File: src/rtl/mux_arb_2to1.sv
// Two-requester arbiter for the shared byte mux, with a single-entry valid/ready output stage.
// Define MUX_ARB_FIXED_PRIO_EN for fixed priority (requester 1 wins ties and preempts OWN2).
module mux_arb_2to1 #(
    parameter int DATA_W    = 8,
    parameter int MAX_BURST = 4
) (
    input  logic              clk,
    input  logic              rst_n,
    input  logic              req_1,
    input  logic [DATA_W-1:0] data_1,
    output logic              grant_1,
    input  logic              req_2,
    input  logic [DATA_W-1:0] data_2,
    output logic              grant_2,
    output logic              select,
    output logic [DATA_W-1:0] out_data,
    output logic              out_valid,
    input  logic              out_ready,
    output logic              busy,
    output logic [1:0]        dbg_state_o
);

    // Handshake: a byte moves downstream on any edge where out_valid && out_ready;
    // the stage accepts a new byte whenever it is empty or is being drained that cycle.

    typedef enum logic [1:0] {
        IDLE = 2'd0,
        OWN1 = 2'd1,
        OWN2 = 2'd2
    } state_t;

    localparam logic [3:0] BURST_LAST = 4'(MAX_BURST - 1);

    state_t            state_q, state_d;
    logic              select_q, select_d;
    logic [3:0]        burst_q, burst_d;
    logic [DATA_W-1:0] out_data_q;
    logic              out_valid_q;
    logic              space;
    logic              burst_limit;
    logic              tie_to_1;
    logic [DATA_W-1:0] mux_data;

`ifdef MUX_ARB_FIXED_PRIO_EN
    assign tie_to_1 = 1'b1;
`else
    // last_q: 0 = requester 1 served last, 1 = requester 2 served last.
    logic last_q, last_d;
    assign tie_to_1 = last_q;
`endif

    assign space       = !out_valid_q || out_ready;
    assign burst_limit = (burst_q == BURST_LAST);

    // State register
    always_ff @(posedge clk or negedge rst_n) begin
        if (!rst_n) begin
            state_q  <= IDLE;
            select_q <= 1'b0;
            burst_q  <= 4'd0;
`ifndef MUX_ARB_FIXED_PRIO_EN
            last_q   <= 1'b1;
`endif
        end else begin
            state_q  <= state_d;
            select_q <= select_d;
            burst_q  <= burst_d;
`ifndef MUX_ARB_FIXED_PRIO_EN
            last_q   <= last_d;
`endif
        end
    end

    // Next-state logic
    always_comb begin
        state_d  = state_q;
        select_d = select_q;
        burst_d  = burst_q;
`ifndef MUX_ARB_FIXED_PRIO_EN
        last_d   = last_q;
`endif
        case (state_q)
            IDLE: begin
                if (req_1 && (!req_2 || tie_to_1)) begin
                    state_d  = OWN1;
                    select_d = 1'b0;
                    burst_d  = 4'd0;
`ifndef MUX_ARB_FIXED_PRIO_EN
                    last_d   = 1'b0;
`endif
                end else if (req_2) begin
                    state_d  = OWN2;
                    select_d = 1'b1;
                    burst_d  = 4'd0;
`ifndef MUX_ARB_FIXED_PRIO_EN
                    last_d   = 1'b1;
`endif
                end
            end
            OWN1: begin
                if (grant_1) begin
                    burst_d = burst_limit ? 4'd0 : burst_q + 4'd1;
                end
                if (!req_1 || (grant_1 && burst_limit && req_2)) begin
                    state_d = IDLE;
                end
            end
            OWN2: begin
                if (grant_2) begin
                    burst_d = burst_limit ? 4'd0 : burst_q + 4'd1;
                end
`ifdef MUX_ARB_FIXED_PRIO_EN
                if (!req_2 || req_1) begin
                    state_d = IDLE;
                end
`else
                if (!req_2 || (grant_2 && burst_limit && req_1)) begin
                    state_d = IDLE;
                end
`endif
            end
            default: begin
                state_d = IDLE;
            end
        endcase
    end

    // Output logic
    always_comb begin
        grant_1 = (state_q == OWN1) && req_1 && space;
        grant_2 = (state_q == OWN2) && req_2 && space;
        busy    = (state_q != IDLE);
    end

    assign mux_data = select_q ? data_2 : data_1;

    // Output stage: a grant always wins over a drain since space guarantees the old byte leaves.
    always_ff @(posedge clk or negedge rst_n) begin
        if (!rst_n) begin
            out_data_q  <= '0;
            out_valid_q <= 1'b0;
        end else if (grant_1 || grant_2) begin
            out_data_q  <= mux_data;
            out_valid_q <= 1'b1;
        end else if (out_ready) begin
            out_valid_q <= 1'b0;
        end
    end

    assign select      = select_q;
    assign out_data    = out_data_q;
    assign out_valid   = out_valid_q;
    assign dbg_state_o = state_q;

endmodule

File: config.mk
export PLATFORM = asap7
export DESIGN_NAME = mux_arb_2to1
export DESIGN_NICKNAME = d
export VERILOG_FILES = /design/src/rtl/mux_arb_2to1.sv
export SDC_FILE = /design/constraint.sdc
export NUM_CORES = 1
export LEC_CHECK = 0
export ABC_AREA = 1
export BUFFER_PORTS_ARGS = -buffer_cell BUFx3_ASAP7_75t_R
export CELL_PAD_IN_SITES_DETAIL_PLACEMENT = 0
export CELL_PAD_IN_SITES_GLOBAL_PLACEMENT = 1
export CORE_AREA = 1 1 7.3 7.5
export CORNER = BC
export DETAILED_ROUTE_END_ITERATION = 7
export DIE_AREA = 0 0 8.3 8.5
export MAX_ROUTING_LAYER = M5
export PLACE_DENSITY_LB_ADDON = 0.1
export SETUP_SLACK_MARGIN = 30.0
export SLEW_MARGIN = 20
export SYNTH_ARGS = -nofsm -noshare
export SYNTH_HDL_FRONTEND = slang
export SYNTH_SLANG_ARGS = --single-unit
export TNS_END_PERCENT = 1
File: constraint.sdc
# times in ps, capacitances in fF
create_clock -name clk -period 240 [get_ports clk]
set_input_delay 24 -clock clk [delete_from_list [all_inputs] [get_ports clk]]
set_output_delay 24 -clock clk [all_outputs]
set_load 1 [all_outputs]
==> metrics.log, run 1 <==
[metrics] number of buffers between clock root and the deepest sink: 2
[metrics] RSZ-0062 raised after global routing: yes
[metrics] TritonCTS clock tree: done
[metrics] core region area: 38.9 µm²
[metrics] cells along the critical path: NAND2x2 -> NOR2x1 -> BUFx3 -> BUFx3
[metrics] cell mode on critical path: BUFx3
[metrics] simple-gate area share of the yosys netlist: between 20% and 30%
[metrics] Diodes inserted: 0
[metrics] Critical Path End: grant_1
[metrics] number of DRC violations after detailed-routing iteration 0: 3
[metrics] register clock-pin slew on the reported worst setup and hold paths: between 20 and 25 ps
[metrics] Final Util: 58.2%
[metrics] capture point of the worst reg-to-reg path: out_data[2]$_DFFE_PN0P_
[metrics] fraction of synthesized cell area in xor and xnor cells: under 10%
[metrics] register area: 6.44 µm²
[metrics] critical path required time: between 200 and 250 ps
[metrics] total via count in the routed design: between 1000 and 1500
[metrics] insertion delay of the later-clocked pin in the worst-skew pair: approximately 33 ps
[metrics] arrival time at the worst endpoint: 180 ps
[metrics] average size of a mapped cell: 0.134 µm²
[metrics] antenna-violating nets left: 0
[metrics] sequential cell area fraction in the yosys report: about two fifths
[metrics] Final Instance Count excl. Fillers: between 200 and 250
[metrics] WL per Instance: about 1.4 µm
[metrics] Vias/cell: approximately 5.4
[metrics] worst hold path type: in2reg
[metrics] area enclosed by the die boundary: around 71 µm²
[metrics] total non-filler cell area in the finished layout: around 23 µm²
[metrics] number of CTS-inserted buffers: 3
[metrics] Distinct cells, synth: 21
[metrics] clock tree skew after final layout: around 2.5 ps
[metrics] share of the clock period used by the worst path after layout: a little under nine tenths
[metrics] Crit. Startpoint: dbg_state_o[1]$_DFFE_PN0P_
[metrics] achievable frequency: roughly 4.9 GHz
[metrics] GR Overflow Total: 0
[metrics] number of search-and-repair iterations in the first detailed-routing pass: 2
[metrics] largest net degree at the start of global routing: 18
[metrics] Synth async-reset ratio: between 90% and 100%
[metrics] post-DP HPWL: approximately 270 µm
[metrics] overall track demand over capacity in global routing: under 10%
[metrics] Yosys Warn Count: 1
[metrics] total leakage power: approximately 0.012 µW
[metrics] kind of start point of the critical path: flop
[metrics] kind of critical path: reg2out
[metrics] final hold violations: 0
[metrics] dpl cell area: about 22 µm²
[metrics] endpoint class of the critical path: primary output
[metrics] ratio of cells with drive above 1 in the final layout: between 30 and 40%
[metrics] RePlAce Congestion: 0.582
[metrics] # fillers: roughly 210
[metrics] Total Power Consumption: between 700 and 800 µW
[metrics] via count of the first global-routing pass: roughly 1300
[metrics] maximum fanout encountered on the critical timing path: 10
[metrics] main combinational cell family by area after synthesis: compound AO/OA/AOI/OAI gates
[metrics] post-placement cell count: 220
[metrics] fraction of the mapped netlist area in adder cells: 0%
[metrics] number of nets in the layout: about 210
[metrics] Fin Setup TNS: 0 ps
[metrics] wire length of the first global-routing pass: about 550 µm
[metrics] Maximum Capacitance Violations: 0
[metrics] number of placement rows: 23
[metrics] FF-to-FF path depth: 5
[metrics] area of the multi-input gates: between 8 and 9 µm²
[metrics] post-synth design cell area: 16.9 µm²
[metrics] port buffer count: 35
[metrics] horizontal die dimension: between 8 and 9 µm
[metrics] starting density of the core: a little over two fifths
[metrics] Top Ports: 36
[metrics] clock root buffer master: BUFx2
[metrics] launch instance of the worst register-to-register path: dbg_state_o[1]$_DFFE_PN0P_
[metrics] Worst Tran Pin Value: roughly 63 ps
[metrics] post-synthesis compound-gate area fraction: 29.2%
[metrics] total wirelength of the detailed-routed design: roughly 330 µm
[metrics] slowest stage delay, CP: between 60 and 70 ps
[metrics] cell at the slowest stage of the critical path: DFFASRHQNx1
[metrics] H-tree Lvls: 1
[metrics] Final Max Slew Viols: 0
[metrics] number of failing setup endpoints in the final timing report: 0
[metrics] leading register cell type out of synthesis: DFFASRHQNx1
[metrics] tightest slew margin relative to the limit: 80.4%
[metrics] clk sinks: 17
[metrics] maximum vdd ir drop: between 0.007 and 0.008 V
[metrics] reg-to-reg setup timing slack: around 63 ps
[metrics] status: finished, final reports clean
[metrics] Synth Register Bits: 17
[metrics] synthesis-to-layout area growth: 33.8%
[metrics] die extent in y: 8.50 µm
[metrics] Synth Instances: roughly 130
[metrics] pwr/cell area: around 31000 nW/µm²
[metrics] total DRC errors in the routed layout: 0
[metrics] crit path time final: between 200 and 250 ps
-- metal layers --
metal | share of wire [%] | wire length (µm) | vias up | GRT usage, %
M1 | - | - | 502 | -
M6 | 0 | 0 | 0 | -
M3 | 51 | 165 | 52 | 13.2
M2 | 37 | 120 | 670 | 12.1
M7 | 0 | 0 | - | -
M4 | 5.8 | 19 | 29 | 2.62
M5 | 6.1 | 20 | 0 | 2.56
-- cells by family (layout without fill, tap and decap cells) --
kind of cell | after synthesis | count (layout)
AOI/OAI and AO/OA | 45 | 45
xor gates and xnor gates | 2 | 2
buffers and inverters | 26 | 69
DFF | 17 | 17
other | 1 | 17
and+or+nand+nor | 35 | 35
-- critical path: cells and delay by family, from the launching register on --
kind,cells,cell delay [ps]
buffers and inverters,2,42
and+or+nand+nor,2,34
DFF,1,69
-- cell type report --
class                   instances  share of cell area [%]
repair buffers                 43                    16.5
well taps                      46                    5.93
clock buffers                   4                    2.00
flip-flops and latches         17                    28.5
tie cells                      17                    3.29
inverters                      22                    4.96
multi-input cells              82                    38.9
-- report_power, final --
part	total, µW	switching, µW	leakage [µW]	internal, µW
Clock	80.3	35.3	0.000359	45.0
Combinational	403	213	0.00936	190
Sequential	222	57.3	0.00191	165
Total	705	305	0.0116	400
-- cell usage in the layout, fill, tap and decap left out --
master,Yosys,routed
BUFx3,0,41
OAI21x1,29,29
INVx1,18,18
DFFASRHQNx1,17,17
TIEHIx1,1,17
NAND2x1,10,10
AND2x2,9,9
AO21x1,9,9
NOR2x1,7,7
BUFx2,1,5
AOI21x1,4,4
OA21x2,3,3
NAND3x1,3,3
INVx2,2,2
NAND2x2,2,2
AND3x1,2,2
XOR2x2,2,2
INVx5,1,1
INVx6,1,1
NOR2x2,1,1
NOR3x1,1,1
BUFx12,0,1
-- registers in the layout (all words and copies together) (netlist names) --
register and cells:
dbg_state_o 2, out_valid 1, burst_q 4, select 1
out_data 8, last_q 1
-- cells in the mapped netlist (3+ instances only) --
library cell / count / share of area, %
AO21x1: 9 / 4.7
NAND2x1: 10 / 5.2
NOR2x1: 7 / 3.6
NAND3x1: 3 / 2.8
DFFASRHQNx1: 17 / 38
BUFx6f: 3 / 2.6
INVx1: 18 / 4.7
AOI21x1: 4 / 2.8
OA21x2: 3 / 1.8
OAI21x1: 29 / 20
AND2x2: 9 / 4.7
-- metrics by stage --
step	setup WS [ps]	hold WS, ps
2_1_floorplan	81.4	-1.79
3_3_place_gp	67.8	27.6
3_5_place_dp	64.5	27.9
4_1_cts	32.9	0.191
5_1_grt	29.7	9.19
6_report	35.6	9.80
-- worst min path at each step --
stage	start	endpoint	slack (ps)	depth (start not counted)
after floorplan	rst_n	last_q$_DFFE_PN1P_	-2	0
after global placement	rst_n	out_data[1]$_DFFE_PN0P_	28	1
after detailed placement	rst_n	out_data[1]$_DFFE_PN0P_	28	1
after CTS	rst_n	out_data[1]$_DFFE_PN0P_	0.2	2
after global routing	data_2[5]	out_data[5]$_DFFE_PN0P_	9	4
final	data_2[1]	out_data[1]$_DFFE_PN0P_	10	4
-- timing repair --
item                                   4_1_cts  5_1_grt
hold buffers                                 1        1
resized for setup                            0        0
setup buffers                                0        5
endpoints found under the hold margin       17        2
setup endpoints to repair                    0        2
(Power assumes the default switching activity.)
==> inputs of run 2 (changes only) <==
Settings changed: ABC_AREA 1 to 0, CORE_AREA 1 1 7.3 7.5 to 1 1 5.6 9.2, DIE_AREA 0 0 8.3 8.5 to 0 0 6.6 10.2, TNS_END_PERCENT 1 to unset.
==> metrics.log, run 2 <==
[metrics] pwr/cell area: 31700 nW/µm² (+1.6%)
[metrics] number of buffers between clock root and the deepest sink: 2 (unchanged)
[metrics] final hold violations: 1 (+1)
[metrics] largest net degree at the start of global routing: 18 (unchanged)
[metrics] M4 layer usage reported by global route: 2.35% (-0.27 points)
[metrics] pre-CTS setup slack: 49.6 ps (-14.9 ps)
[metrics] cell at the slowest stage of the critical path: DFFASRHQNx1
[metrics] kind of critical path: reg2reg
[metrics] wire length of the first global-routing pass: 502 µm (-9.2%)
[metrics] status: finished, violations left
[metrics] Bufs and invs on worst path: 0 (-2)
[metrics] sequential cell area fraction in the yosys report: 43.5% (+5.4 points)
[metrics] RePlAce Congestion: 0.540 (-7.1%)
[metrics] clk sinks: 17 (unchanged)
[metrics] kind of start point of the critical path: flop
[metrics] total leakage power: 0.0101 µW (-13%)
[metrics] area enclosed by the die boundary: 67.3 µm² (-4.6%)
[metrics] largest cells by area after synthesis: DFFASRHQNx1 43%, AO21x1 11%, OA21x2 5.5%, AND2x2 5.3%, INVx1 4.7%
[metrics] maximum fanout encountered on the critical timing path: 11 (+1)
[metrics] crit path time final: 193 ps (-11.8 ps)
[metrics] clock tree skew after final layout: 3.47 ps (+0.936 ps)
[metrics] insertion delay of the later-clocked pin in the worst-skew pair: 33 ps (about the same)
[metrics] core region area: 36.7 µm² (-5.5%)
[metrics] Final Max Slew Viols: 0 (unchanged)
[metrics] Worst Tran Pin Value: 72.1 ps (+9.36 ps)
[metrics] M2 track demand over resource in global routing: 10.8% (-1.3 points)
[metrics] Yosys Warn Count: 1 (unchanged)
[metrics] number of nets in the layout: 187 (-9.7%)
[metrics] horizontal die dimension: 6.60 µm (-20%)
[metrics] Distinct cells, synth: 23 (+9.5%)
[metrics] achievable frequency: 5.19 GHz (+6.1%)
[metrics] Top Ports: 36 (unchanged)
[metrics] Synth Register Bits: 17 (unchanged)
[metrics] most frequent cells after synthesis: 19 x AO21x1, 17 x DFFASRHQNx1, 16 x INVx1
[metrics] H-tree Lvls: 1 (unchanged)
[metrics] kind of cell with the highest combined delay on the critical path: flip-flops
[metrics] largest area contributor in the netlist: DFFASRHQNx1
[metrics] total via count in the routed design: 1124 (-10%)
[metrics] synthesis-to-layout area growth: 38.2%
[metrics] number of CTS-inserted buffers: 3 (unchanged)
[metrics] CTS-repair resized insts: 0 (unchanged)
[metrics] Synth async-reset ratio: 100% (unchanged)
[metrics] antenna-violating nets left: 0 (unchanged)
[metrics] cells along the critical path: NAND2x1 -> OAI22x1 -> NAND2x2 -> OA21x2
[metrics] number of flip-flops under the largest register name: 8 (unchanged)
[metrics] Synth Instances: 112 (-11%)
[metrics] busiest grt layer: M3
[metrics] Vias/cell: 5.00 (-7.9%)
[metrics] cell with the most instances after synthesis: AO21x1
[metrics] number of search-and-repair iterations in the first detailed-routing pass: 2 (unchanged)
[metrics] global-route M3 utilization: 13.1% (-0.080 points)
[metrics] post-placement cell count: 219 (-0.45%)
[metrics] number of DRC violations after detailed-routing iteration 0: 63 (+60)
[metrics] Worst Hold Slack: -0.0893 ps (-9.89 ps)
[metrics] clock root buffer master: BUFx2
[metrics] tightest slew margin relative to the limit: 77.5% (-2.9 points)
[metrics] Maximum Capacitance Violations: 0 (unchanged)
[metrics] Fin Setup TNS: 0 ps (unchanged)
[metrics] register clock-pin slew on the reported worst setup and hold paths: 23 ps (about the same)
[metrics] overall track demand over capacity in global routing: 7.63% (-0.51 points)
[metrics] post-synth design cell area: 14.8 µm² (-12%)
[metrics] total wirelength of the detailed-routed design: 297 µm (-8.9%)
[metrics] via count of the first global-routing pass: 1187 (-6.1%)
[metrics] starting density of the core: 40.4% (-3.1 points)
[metrics] share of the clock period used by the worst path after layout: 80.3% (-4.9 points)
[metrics] arrival time at the worst endpoint: 214 ps (+33 ps)
[metrics] GR Overflow Total: 0 (unchanged)
[metrics] slowest stage delay, CP: 71 ps (+2 ps)
[metrics] port buffer count: 35 (unchanged)
[metrics] worst hold path type: in2async
[metrics] maximum vdd ir drop: 0.00845 V (+12%)
[metrics] commonest cells after routing, fill and taps aside: 35 x BUFx3, 19 x AO21x1, 17 x DFFASRHQNx1, 17 x TIEHIx1, 16 x INVx1
[metrics] TritonCTS clock tree: done
[metrics] leading register cell type out of synthesis: DFFASRHQNx1
[metrics] number of buffers inserted for hold repair after clock tree synthesis: 2 (+1)
[metrics] failing checks: hold timing
[metrics] number of failing setup endpoints in the final timing report: 0 (unchanged)
[metrics] Setup Fix Bufs, Post-CTS: 0 (unchanged)
[metrics] endpoint class of the critical path: flop
[metrics] number of placement rows: 30 (+30%)
[metrics] Final Instance Count excl. Fillers: 225 (-2.6%)
[metrics] commonest non-fill, non-tap cell in the layout: BUFx3
[metrics] average size of a mapped cell: 0.132 µm² (-1.4%)
[metrics] ratio of cells with drive above 1 in the final layout: 43.0% (+6.3 points)
[metrics] WL per Instance: 1.32 µm (-6.5%)
[metrics] RSZ-0062 raised after global routing: no
[metrics] crit path setup slack, layout: 47.3 ps (+11.8 ps)
[metrics] Diodes inserted: 0 (unchanged)
[metrics] critical path required time: 261 ps (+45 ps)
[metrics] post-DP HPWL: 245 µm (-9.5%)
[metrics] die extent in y: 10.2 µm (+20%)
[metrics] total DRC errors in the routed layout: 0 (unchanged)
[metrics] proportion of netlist area held by the largest area contributor: 43.5% (+5.4 points)
[run 2: area by class of cell]
class / count / area [µm²]
clock buffer: 4 / 0.452
fill: 244 / 16.2
inverter: 16 / 0.700
multi-input combinational: 74 / 7.20
sequential: 17 / 6.44
tap: 60 / 1.75
tie: 17 / 0.744
timing repair buffer: 37 / 3.21
[run 2: cell families after synthesis]
kind of cell,Yosys count,synth area share (%)
AO/OA/AOI/OAI,36,24.0
AND/OR/NAND/NOR,36,22.4
buffers and inverters,20,7.67
flip-flops,17,43.5
XOR/XNOR,2,2.16
other,1,0.295
[run 2: worst paths after layout]
path                                            start                    endpoint  slack, ps  cells after the start
setup reg to reg           dbg_state_o[1]$_DFFE_PN0P_     out_data[3]$_DFFE_PN0P_         47                      4
setup / recovery           dbg_state_o[1]$_DFFE_PN0P_     out_data[3]$_DFFE_PN0P_         47                      4
min in group clk                                req_2  dbg_state_o[0]$_DFFE_PN0P_         10                      3
hold / removal                                  rst_n      burst_q[2]$_DFFE_PN0P_      -0.09                      2
hold reg to reg                    last_q$_DFFE_PN1P_          last_q$_DFFE_PN1P_         57                      1
max in group asynchronous                       rst_n          last_q$_DFFE_PN1P_        211                      2
[run 2: per-stage QoR]
step / cell area [µm²] / util, % / total power, µW
floorplan: 15.5 / - / 488
global placement: 19.9 / 54.2 / 571
detailed placement: 19.9 / 54.2 / 575
CTS: 20.5 / 55.8 / 654
global route: 20.5 / 55.8 / 673
finish: 20.5 / 55.8 / 649
[run 2: per-layer routing]
metal | up-vias | wire length (µm)
M2 | 588 | 100
M5 | 0 | 11
M4 | 15 | 24
M3 | 61 | 161
M6 | 0 | 0
M7 | - | 0
M1 | 460 | -
[run 2: power by group]
part	internal, µW	total (µW)	switching (µW)
combinational	203	351	148
sequential	169	218	49.6
clock	45.0	79.4	34.4
total	417	649	232
==> inputs of run 3 (changes only) <==
Settings changed: CORE_AREA 1 1 5.6 9.2 to 1 1 6 9.8, DIE_AREA 0 0 6.6 10.2 to 0 0 7 10.8.
Clock period 240 ps to 170 ps, I/O delays scaled along.
==> metrics.log, run 3 (same netlist as run 2, synthesis figures left out) <==
[metrics] clock root buffer master: BUFx2
[metrics] via count of the first global-routing pass: 1206 (+1.6%)
[metrics] kind of critical path: reg2reg
[metrics] sequential power share: 28.3% (-5.3 points)
[metrics] post-placement cell count: 229 (+4.6%)
[metrics] Final Instance Count excl. Fillers: 246 (+9.3%)
[metrics] clk sinks: 17 (unchanged)
[metrics] Worst Tran Pin Value: 59.2 ps (-12.9 ps)
[metrics] cell count of the worst hold path: 3
[metrics] worst hold path type: in2reg
[metrics] kind of start point of the critical path: flop
[metrics] Sw Ratio: 35.6% (-0.18 points)
[metrics] FF-to-FF path depth: 5 (+1)
[metrics] antenna-violating nets left: 0 (unchanged)
[metrics] synthesis-to-layout area growth: 51.8%
[metrics] tightest slew margin relative to the limit: 81.5% (+4.0 points)
[metrics] port buffer count: 35 (unchanged)
[metrics] starting density of the core: 34.5% (-5.8 points)
[metrics] launch instance of the worst register-to-register path: dbg_state_o[0]$_DFFE_PN0P_
[metrics] insertion delay of the later-clocked pin in the worst-skew pair: 33 ps (about the same)
[metrics] design internal power: 636 µW (+53%)
[metrics] number of failing setup endpoints in the final timing report: 0 (unchanged)
[metrics] horizontal die dimension: 7 µm (+6.1%)
[metrics] die extent in y: 10.8 µm (+5.9%)
[metrics] dpl cell area: 20.8 µm² (+4.4%)
[metrics] Vias/cell: 4.88 (-2.4%)
[metrics] reg-to-reg setup timing slack: 3 ps (-45 ps)
[metrics] number of search-and-repair iterations in the first detailed-routing pass: 2 (unchanged)
[metrics] clock tree skew after final layout: 3.11 ps (-0.358 ps)
[metrics] capture point of the worst reg-to-reg path: burst_q[2]$_DFFE_PN0P_
[metrics] total non-filler cell area in the finished layout: 22.5 µm² (+9.8%)
[metrics] RePlAce Congestion: 0.535 (-0.94%)
[metrics] largest net degree at the start of global routing: 18 (unchanged)
[metrics] post-DP HPWL: 252 µm (+2.8%)
[metrics] clock network fraction of design power: 8.1% (-4.1 points)
[metrics] GR Overflow Total: 0 (unchanged)
[metrics] crit path time final: 167 ps (-25.4 ps)
[metrics] number of CTS-inserted buffers: 3 (unchanged)
[metrics] Final Max Slew Viols: 0 (unchanged)
[metrics] total via count in the routed design: 1200 (+6.8%)
[metrics] final hold violations: 0 (-1)
[metrics] number of buffers between clock root and the deepest sink: 2 (unchanged)
[metrics] total wirelength of the detailed-routed design: 325 µm (+9.4%)
[metrics] RSZ-0062 raised after global routing: yes
[metrics] commonest non-fill, non-tap cell in the layout: BUFx3
[metrics] # fillers: 252 (+3.3%)
[metrics] commonest cells after routing, fill and taps aside: 46 x BUFx3, 19 x AO21x1, 17 x DFFASRHQNx1, 17 x TIEHIx1, 13 x INVx1
[metrics] WL per Instance: 1.32 µm (about the same)
[metrics] maximum fanout encountered on the critical timing path: 6 (-5)
[metrics] total leakage power: 0.0124 µW (+22%)
[metrics] core region area: 42.9 µm² (+17%)
[metrics] Total Power Consumption: 988 µW (+52%)
[metrics] number of nets in the layout: 204 (+9.1%)
[metrics] wire length of the first global-routing pass: 515 µm (+2.6%)
[metrics] ratio of cells with drive above 1 in the final layout: 51.1% (+8.1 points)
[metrics] maximum vdd ir drop: 0.0126 V (+50%)
[metrics] net switching power of the design: 352 µW (+51%)
[metrics] register clock-pin slew on the reported worst setup and hold paths: 23 ps (about the same)
[metrics] overall track demand over capacity in global routing: 7.09% (-0.54 points)
[metrics] Fin Setup TNS: 0 ps (unchanged)
[metrics] worst hold path endpoint: dbg_state_o[0]$_DFFE_PN0P_
[metrics] number of flip-flops under the largest register name: 8 (unchanged)
[metrics] total DRC errors in the routed layout: 0 (unchanged)
[metrics] number of DRC violations after detailed-routing iteration 0: 28 (-56%)
[metrics] arrival time at the worst endpoint: 188 ps (-26 ps)
[metrics] Hold Path Origin: req_2
[metrics] pwr/cell area: 43900 nW/µm² (+39%)
[metrics] endpoint class of the critical path: flop
[metrics] Diodes inserted: 0 (unchanged)
[metrics] Maximum Capacitance Violations: 0 (unchanged)
[metrics] H-tree Lvls: 1 (unchanged)
[metrics] status: finished, final reports clean
[metrics] share of the clock period used by the worst path after layout: 98.4% (+18 points)
[metrics] Combinational Power Share: 63.6% (+9.5 points)
[metrics] TritonCTS clock tree: done
[metrics] area enclosed by the die boundary: 75.6 µm² (+12%)
[metrics] number of placement rows: 32 (+6.7%)
[metrics] critical path required time: 190 ps (-71 ps)
[metrics] achievable frequency: 5.98 GHz (+15%)
[metrics] Top Ports: 36 (unchanged)
-- run 3: changes by cell type in the layout (fill, tap and decap cells not counted), moves of 3 or more --
cell | previous run | this run
BUFx3 | 35 | 46
BUFx2 | 5 | 8
INVx1 | 16 | 13
INVx2 | 0 | 3
BUFx6f | 0 | 3
-- run 3: worst max-delay path by stage --
stage	slack, ps	depth (start not counted)	endpoint	from
after floorplan	16	5	burst_q[2]$_DFFE_PN0P_	dbg_state_o[0]$_DFFE_PN0P_
after global placement	-1	4	burst_q[3]$_DFFE_PN0P_	dbg_state_o[1]$_DFFE_PN0P_
after detailed placement	-4	4	burst_q[3]$_DFFE_PN0P_	dbg_state_o[1]$_DFFE_PN0P_
after CTS	3	4	grant_2	out_valid$_DFFE_PN0P_
after global routing	0.4	5	burst_q[2]$_DFFE_PN0P_	dbg_state_o[0]$_DFFE_PN0P_
final	3	5	burst_q[2]$_DFFE_PN0P_	dbg_state_o[0]$_DFFE_PN0P_
-- run 3: final cells by class --
cell class                      instances  area (µm²)  share of cell area (%)
Clock buffer                            4       0.292                    1.30
Inverter                               16       0.744                    3.30
Multi-Input combinational cell         74        7.41                    32.9
Sequential cell                        17        6.44                    28.6
Tap cell                               64        1.87                    8.29
Tie cell                               17       0.744                    3.30
Timing Repair Buffer                   54        5.02                    22.3
-- run 3: power by group through the flow --
stage | Clock (µW) | Sequential, µW | Combinational, µW
after floorplan | 0 | 277 | 416
after global placement | 0 | 289 | 559
after detailed placement | 0 | 290 | 560
after CTS | 81.2 | 280 | 629
after global routing | 84.9 | 283 | 657
final | 80.1 | 280 | 628
-- run 3: repair_timing --
item	CTS	global route
endpoints found under the setup margin	21	20
setup buffers	8	1
pin swaps	14	8
gates cloned	1	0
endpoints found under the hold margin	18	0
resized for setup	7	0
hold buffers	3	0
-- run 3: stage by stage --
stage | util [%] | hold WS [ps] | worst slack (ps)
floorplan | - | -8.79 | 16.1
global placement | 48.4 | 20.6 | -1.18
detailed placement | 48.4 | 20.7 | -3.83
CTS | 52.2 | 2.91 | 2.59
global route | 52.4 | 2.77 | 0.442
finish | 52.4 | 2.91 | 2.79
-- run 3: worst max-delay path: stages (launching register included) --
cell and delay (ps):
DFFASRHQNx1 49, BUFx6f 19, BUFx3 14, XOR2x2 26, AND5x1 30, AO21x2 13
-- run 3: layer usage --
metal	track usage [%]	wire [µm]	vias up
M1	-	-	494
M2	9.83	113	644
M7	-	0	-
M4	1.86	20	13
M3	12.3	180	49
M6	-	0	0
M5	2.35	11	0
